File: src/rtl/i_mem_word_to_byte_ctrl.sv
// Ring-side port-b front end for the byte-wide instruction memory: serialises one 32-bit
// word request into four byte accesses and reassembles read data into a single response.
module i_mem_word_to_byte_ctrl #(
    parameter int unsigned ADDR_W = 13
) (
    input  logic              clock,
    input  logic              rst_n,
    input  logic              req_valid,
    output logic              req_ready,
    input  logic              req_wr,
    input  logic [ADDR_W-1:0] req_addr,
    input  logic [31:0]       req_data,
    input  logic [3:0]        req_be,
    output logic              rsp_valid,
    output logic [31:0]       rsp_data,
    output logic [ADDR_W-1:0] mem_address,
    output logic [7:0]        mem_data,
    output logic              mem_rden,
    output logic              mem_wren,
    input  logic [7:0]        mem_q
);

    typedef enum logic [1:0] {StIdle, StAccess, StDrain, StResp} state_e;

    state_e            state_q;
    logic [ADDR_W-3:0] addr_q;
    logic [31:0]       wdata_q;
    logic [3:0]        be_q;
    logic              wr_q;
    logic [1:0]        cnt_q;
    logic              cap_en_q;
    logic [1:0]        cap_lane_q;
    logic [31:0]       rbuf_q;

    // Source of the next byte access: the live request on the handshake, else the latched one.
    logic [ADDR_W-3:0] src_addr;
    logic [31:0]       src_data;
    logic [3:0]        src_be;
    logic              src_wr;
    logic [1:0]        src_cnt;

    logic unused_addr_lsb;
    assign unused_addr_lsb = ^req_addr[1:0];

    assign req_ready = (state_q == StIdle);

    always_comb begin
        src_addr = addr_q;
        src_data = wdata_q;
        src_be   = be_q;
        src_wr   = wr_q;
        src_cnt  = cnt_q + 2'd1;
        if (state_q == StIdle) begin
            src_addr = req_addr[ADDR_W-1:2];
            src_data = req_data;
            src_be   = req_be;
            src_wr   = req_wr;
            src_cnt  = 2'd0;
        end
    end

    always_ff @(posedge clock or negedge rst_n) begin
        if (!rst_n) begin
            state_q     <= StIdle;
            addr_q      <= '0;
            wdata_q     <= '0;
            be_q        <= '0;
            wr_q        <= 1'b0;
            cnt_q       <= '0;
            cap_en_q    <= 1'b0;
            cap_lane_q  <= '0;
            rbuf_q      <= '0;
            rsp_valid   <= 1'b0;
            rsp_data    <= '0;
            mem_address <= '0;
            mem_data    <= '0;
            mem_rden    <= 1'b0;
            mem_wren    <= 1'b0;
        end else begin
            // Read data returns one cycle after issue; the delayed lane steers it into the word.
            cap_en_q   <= mem_rden;
            cap_lane_q <= mem_address[1:0];
            if (cap_en_q) begin
                rbuf_q[{cap_lane_q, 3'b000} +: 8] <= mem_q;
            end
            rsp_valid <= 1'b0;

            unique case (state_q)
                StIdle: begin
                    if (req_valid) begin
                        addr_q  <= src_addr;
                        wdata_q <= src_data;
                        be_q    <= src_be;
                        wr_q    <= src_wr;
                        cnt_q   <= 2'd0;
                        state_q <= StAccess;
                    end
                end
                StAccess: begin
                    cnt_q <= cnt_q + 2'd1;
                    if (cnt_q == 2'd3) begin
                        if (wr_q) begin
                            rsp_valid <= 1'b1;
                            rsp_data  <= '0;
                            state_q   <= StResp;
                        end else begin
                            state_q <= StDrain;
                        end
                    end
                end
                StDrain: begin
                    // Byte 3 arrives now; merge it directly into the response word.
                    rsp_valid <= 1'b1;
                    rsp_data  <= {mem_q, rbuf_q[23:0]};
                    state_q   <= StResp;
                end
                StResp: begin
                    state_q <= StIdle;
                end
                default: state_q <= StIdle;
            endcase

            // Registered memory strobes: loaded for the byte about to be accessed, else idle.
            if ((state_q == StIdle && req_valid) || (state_q == StAccess && cnt_q != 2'd3)) begin
                mem_address <= {src_addr, src_cnt};
                mem_rden    <= !src_wr;
                mem_wren    <= src_wr && src_be[src_cnt];
                mem_data    <= src_wr ? src_data[{src_cnt, 3'b000} +: 8] : 8'h00;
            end else begin
                mem_address <= '0;
                mem_rden    <= 1'b0;
                mem_wren    <= 1'b0;
                mem_data    <= '0;
            end
        end
    end

endmodule

File: config.mk
export PLATFORM = ihp-sg13g2
export DESIGN_NAME = i_mem_word_to_byte_ctrl
export DESIGN_NICKNAME = d
export VERILOG_FILES = /design/src/rtl/i_mem_word_to_byte_ctrl.sv
export SDC_FILE = /design/constraint.sdc
export NUM_CORES = 1
export LEC_CHECK = 0
export BUFFER_PORTS_ARGS = -buffer_cell sg13g2_buf_2
export CAP_MARGIN = 5
export CORE_AREA = 22 22 237 133
export CTS_CLUSTER_DIAMETER = 60
export DETAILED_ROUTE_END_ITERATION = 10
export DIE_AREA = 0 0 259 155
export PLACE_DENSITY = 0.68
export SLEW_MARGIN = 20
export SYNTH_ARGS = -nofsm -noshare
export SYNTH_HDL_FRONTEND = slang
export SYNTH_SLANG_ARGS = --single-unit
export TNS_END_PERCENT = 10
File: constraint.sdc
create_clock -name clock -period 1.3 [get_ports clock]
set_input_delay 0.26 -clock clock [delete_from_list [all_inputs] [get_ports clock]]
set_output_delay 0.26 -clock clock [all_outputs]
set_load 0.02 [all_outputs]
Yosys cells after proc, flatten, opt, wreduce, memory -nomap -nowiden
Index checks and enable logic that the tools add are counted.
Word-level totals
  bits in registers: 143
  input bits: 61
  output and inout bits: 57
  word-level logic and storage cells: 66
Operators by class
  add/sub/neg operators: 2
  magnitude comparators: 1
  equality and inequality tests: 8
  shift operators: 3
  mux-type cells: 25
  reductions and logical operators: 12
Operators by type and width (count)
  32-bit two-way mux: 3
  32-bit case mux with 2 select lines: 1
  32-bit bitwise mux: 1
  8-bit by 7-bit variable shift with 32-bit output (first input constant): 1
  32-bit by 6-bit variable part select with 8-bit output: 1
  8-bit by 7-bit variable part select with 32-bit output: 1
  8-bit two-way mux: 2
  13-bit two-way mux: 1
  11-bit two-way mux: 1
  2-bit two-way mux: 4
  2-bit inequality test (second input constant): 4
  2-bit case mux with 4 select lines: 1
  1-bit two-way mux: 7
  5-bit negator with 7-bit output: 1
  2-bit equality test (second input constant): 3
  2-bit AND reduction: 3
  4-bit two-way mux: 1
  2-bit case mux with 2 select lines: 1
  2-bit nonzero test: 2
  1-bit logical AND: 3
  2-bit by 3-bit < comparator with 1-bit output (second input constant): 1
  3-bit AND reduction: 1
  2-bit by 1-bit adder with 2-bit output (second input constant): 1
  1-bit binary-select mux with 2-bit select: 1
  other kinds (5): 5

Depth between registers and ports, before layout
  depth after elaboration: 6
  gate-level depth with buffers: 8
  depth with buffers taken out: 5

Worst setup path before layout
Ideal clock, no wire load.
  kind: reg-to-reg
  from: register state_q[0]
  to: register mem_data[0]
  setup time: 0.135 ns
  arrival: 0.858 ns
  required time: 1.165 ns
  path slack: 0.308 ns
  cell stages (with the launch flop): 9
  clock period less this slack: 0.992 ns
  cell sequence: dfrbpq_1 > buf_8 > or2_1 > buf_4 > inv_8 > mux2_2 > nand2b_2 > buf_4 > nor4_2
Between the ends
  longest elaborated chain between the ends: 5
Ends and longest elaborated chain
  start, declared: RTL line 25  | state_e state_q;
  start signal, assigned: RTL line 64  | state_q <= StIdle;
  start signal, assigned: RTL line 96  | state_q <= StAccess;
  start signal, assigned: RTL line 105  | state_q <= StResp;
  2-bit logical NOT: RTL line 53, 124
  32-bit two-way mux or 2-bit two-way mux (tied branches): RTL line 53  | if (state_q == StIdle) begin
  32-bit by 6-bit variable part select with 8-bit output: RTL line 128  | mem_data <= src_wr ? src_data[{src_cnt, 3'b000} +: 8] : 8'h00;
  8-bit two-way mux: RTL line 128
  8-bit two-way mux (*): RTL line 124  | if ((state_q == StIdle && req_valid) || (state_q == StAccess && cnt_q != 2'd3)) begin
  end signal, assigned: RTL line 128
  end, declared: RTL line 17  | output logic [7:0] mem_data,
Mark *: on every way between the ends. The rest lies on a longest branch, timed or not.
A chain may end at the register's enable or synchronous reset.

Final worst setup path
  from: register state_q[1]
  to: output req_ready
Between the ends
  longest elaborated chain between the ends: 1
Ends and longest elaborated chain
  2-bit logical NOT: RTL line 45  | assign req_ready = (state_q == StIdle);
  end, declared: RTL line 9  | output logic req_ready,
Every way passes these cells.

==> results by group <==
Timing
  – Unrepaired setup endpoints after global routing: false
  – Slew headroom: 0.7632
  – Period utilization: 0.9319
  – Final slew viol count: 0
  – Final setup viols: 0
  – Setup TNS: 0 ns
  – Measured slew at the worst slew-check pin: 0.5939 ns
  – Max-fanout violation count: 1
  – FMAX: between 800 and 900 MHz
  – Final Hold Viols: 0
  – Fin crit period: about 1.2 ns
  – Worst Clk Skew: 0.01426 ns

CTS
  – CTS tree: done
  – Clock transition at the registers of the reported paths: 0.03 ns
  – Worst-Skew Late Latency: ~0.37 ns
  – CTS Buffer Depth: 3
  – H-tree depth: 5
  – Post-CTS Hold Buffers: 0
  – Num CTS Buffers: 49
  – Clk root buf: buf_8
  – Clk sinks: ~140

Global routing
  – Initial antenna violation count: 0
  – Aggregate global-route resource usage: 0.06898
  – Largest net degree at the start of global routing: 17
  – Vias in the first global route: 4175
  – First-pass GRT wire length: 31.11 mm
  – GRT overflow: 0

Detailed routing
  – DR vias: roughly 3700
  – Number of remaining DRC errors: 0
  – DR iter-0 viols: about 150
  – Drt first pass iters: 4
  – Antenna-violating nets left: 0
  – Post-Route WL: between 20 and 25 mm
  – Vias per cell: roughly 5.8
  – Routed WL per cell: between 30 and 40 um

Critical path
  – Worst Path Max Fanout: 6
  – R2R Path Start: state_q[0]$_DFFE_PN0P_
  – Worst Setup End Kind: output pin
  – Crit path DAT: around 0.95 ns
  – Critical Path RT: around 1.0 ns
  – R2R Setup Slk: around 0.14 ns
  – Crit-path slowest cell: dfrbpq_1
  – Crit-path cells: or2_2 -> inv_8 -> buf_4 -> buf_8
  – R2r worst-path depth: 7
  – Worst r2r dst: rsp_data[8]$_DFFE_PN0P_
  – CP Launch Point: state_q[1]$_DFFE_PN0P_
  – CP Launch Type: register
  – Setup CP Type: register to output pin
  – Worst path max stage delay: 0.19 ns

Floorplan
  – # IOs: between 100 and 150
  – Num rows: 29
  – Die area: 0.04015 sq mm
  – Die W: 259 um
  – Chip height: approximately 160 um
  – Core area: ~0.024 sq mm
  – N_taps: 0
  – Initial Utilization: 0.4353

Logic synthesis
  – Sequential element share of the synthesized area: 0.6459
  – Synth cell types: 25
  – Syn Std Cell Area: slightly above 0.01 sq mm
  – Synthesized netlist net count: slightly below 500
  – Synth Instances: 420
  – Yosys synthesis warning count: 1
  – Syn Area/Cell: 24.38 sq um
  – #FFs+latches synth: around 140

Cells and area
  – Final Non-Filler Cells: between 600 and 700
  – Fill cells: ~1200
  – P&R area growth vs syn: 28.16%
  – Share of layout cells above drive strength 1: 0.3068
  – Design Area, Final: 0.01312 sq mm
  – Final #Nets: approximately 690
  – N_diodes: 0

Pwr
  – Tot Pwr: ~18000 uW
  – Pwr/cell area: 1395 mW/mm^2
  – Switching Fraction: 0.2248
  – Internal power: between 10000 and 15000 uW
  – LEAKAGE: around 0.76 uW
  – Peak VDD IR: 16.45 mV
  – Clock Power Share: 0.281
  – Flop pwr share: 0.489
  – NetSw: 4115 uW
  – Logic pwr share: 0.229

Outcome
  – Status: finished with violations
  – Failing checks: fanout limit

Min path
  – Min-Delay Path Class: input pin to register
  – Hold Crit Depth: 3
  – Hold path start: req_addr[8]
  – Hold endpoint: mem_address[8]$_DFF_PN0_

Place
  – Post-DP Area: between 0.01 and 0.015 sq mm
  – DP Cell Count: 570
  – I/O Buffers: ~120
  – RePlAce Congestion: 0.5053
  – Hpwl dp: ~15 mm

Flow run
  – Max cap viols: 0
==> worst max-delay path by stage <==
stage                       endpoint  slack, ns  depth (start not counted)
5_1_grt                    req_ready       0.02                          4
6_report                   req_ready       0.09                          4
3_5_place_dp   mem_data[5]$_DFF_PN0_       0.13                          5
3_3_place_gp   mem_data[3]$_DFF_PN0_       0.18                          5
2_1_floorplan  mem_data[0]$_DFF_PN0_       0.31                          8
4_1_cts                    req_ready       0.01                          4
==> area by class of cell <==
class	instances	area (sq um)	area share
sequential	135	6615	0.5041
multi-input combinational	251	3279	0.2499
timing repair buffer	181	1640	0.1250
clock buffer	49	1504	0.1146
inverter	6	45.36	0.003457
clock inverter	7	38.10	0.002904
==> Yosys cell counts <==
| master | n | area share |
|---|---|---|
| inv_1 | 5 | 0.0027 |
| buf_1 | 12 | 0.0085 |
| nor4_2 | 9 | 0.019 |
| dfrbpq_1 | 135 | 0.65 |
| nand3_1 | 2 | 0.0018 |
| or2_1 | 3 | 0.0027 |
| nand2b_1 | 3 | 0.0027 |
| mux2_1 | 90 | 0.16 |
| buf_2 | 8 | 0.0071 |
| a21oi_2 | 1 | 0.0014 |
| o21ai_1 | 2 | 0.0018 |
| buf_4 | 5 | 0.0071 |
| a22oi_1 | 2 | 0.0021 |
| and2_1 | 32 | 0.028 |
| mux2_2 | 1 | 0.0019 |
| nand2b_2 | 1 | 0.0014 |
| buf_8 | 3 | 0.0069 |
| a21oi_1 | 12 | 0.011 |
| nand3b_1 | 2 | 0.0025 |
| inv_8 | 1 | 0.0018 |
| nand2_2 | 1 | 0.0011 |
| nand2_1 | 25 | 0.018 |
| nor2_1 | 22 | 0.016 |
| a21o_1 | 33 | 0.041 |
| nor3_1 | 10 | 0.0089 |
==> cell families (layout without fill, tap and decap cells) <==
logic type / count (synthesis) / after routing / share of synthesized area
DFF: 135 / 135 / 0.6459
AOI/OAI and AO/OA: 50 / 50 / 0.05688
muxes: 91 / 91 / 0.1614
and+or+nand+nor: 110 / 110 / 0.1017
buffers and inverters: 34 / 243 / 0.03402
==> placed cells by master (no fill, tap or decap), types with 16 or more instances in the layout <==
| master | instances |
|---|---|
| buf_16 | 16 |
| buf_2 | 119 |
| and2_1 | 32 |
| nor2_1 | 22 |
| dfrbpq_1 | 134 |
| buf_8 | 38 |
| buf_1 | 53 |
| mux2_1 | 90 |
| nand2_1 | 25 |
| a21o_1 | 33 |
==> what timing repair did <==
item | 4_1_cts | 5_1_grt
gates resized for setup | 3 | 2
endpoints found under the hold margin | 0 | 0
setup buffers | 1 | 2
setup endpoints to repair | 1 | 1
pin swaps | 1 | 1
==> through the flow <==
| stage | hold WS (ns) | worst slack, ns | utilization |
|---|---|---|---|
| 6_report | 0.07486 | 0.08858 | 0.5579 |
| 5_1_grt | 0.04300 | 0.01762 | 0.5579 |
| 3_3_place_gp | 0.1993 | 0.1798 | 0.4903 |
| 4_1_cts | 0.04071 | 0.01250 | 0.5564 |
| 3_5_place_dp | 0.2002 | 0.1325 | 0.4903 |
| 2_1_floorplan | 0.2506 | 0.3078 | - |
==> critical path: cells and delay by family (launching register included) <==
kind	cells	cell delay [ns]
flip-flops	1	0.19
buffers and inverters	3	0.23
AND/OR/NAND/NOR	1	0.17
==> state kept, by name, summed over array words and instances (netlist names) <==
register / cells
cap_lane_q: 2
cnt_q: 2
rsp_data: 32
mem_address: 13
wr_q: 1
addr_q: 11
state_q: 2
be_q: 4
wdata_q: 32
mem_rden: 1
cap_en_q: 1
rbuf_q: 24
mem_wren: 1
mem_data: 8
rsp_valid: 1
==> power groups by stage <==
stage                     Combinational [uW]  Clock (uW)  Sequential [uW]
after floorplan                         2590           0             9170
after global placement                  4090           0             8940
after detailed placement                4180           0             9020
after CTS                               4230        5210             8990
after global routing                    4600        5440             9100
final                                   4200        5150             8960
==> routing by layer <==
metal / GRT usage / wire length (um) / vias to the layer above
Metal4: 0 / 68 / 0
Metal5: 0 / 0 / -
Metal3: 0.1175 / 9529 / 23
Metal2: 0.1632 / 10730 / 1667
Metal1: - / - / 1975
Note: power is estimated with default switching activity, not from simulation.
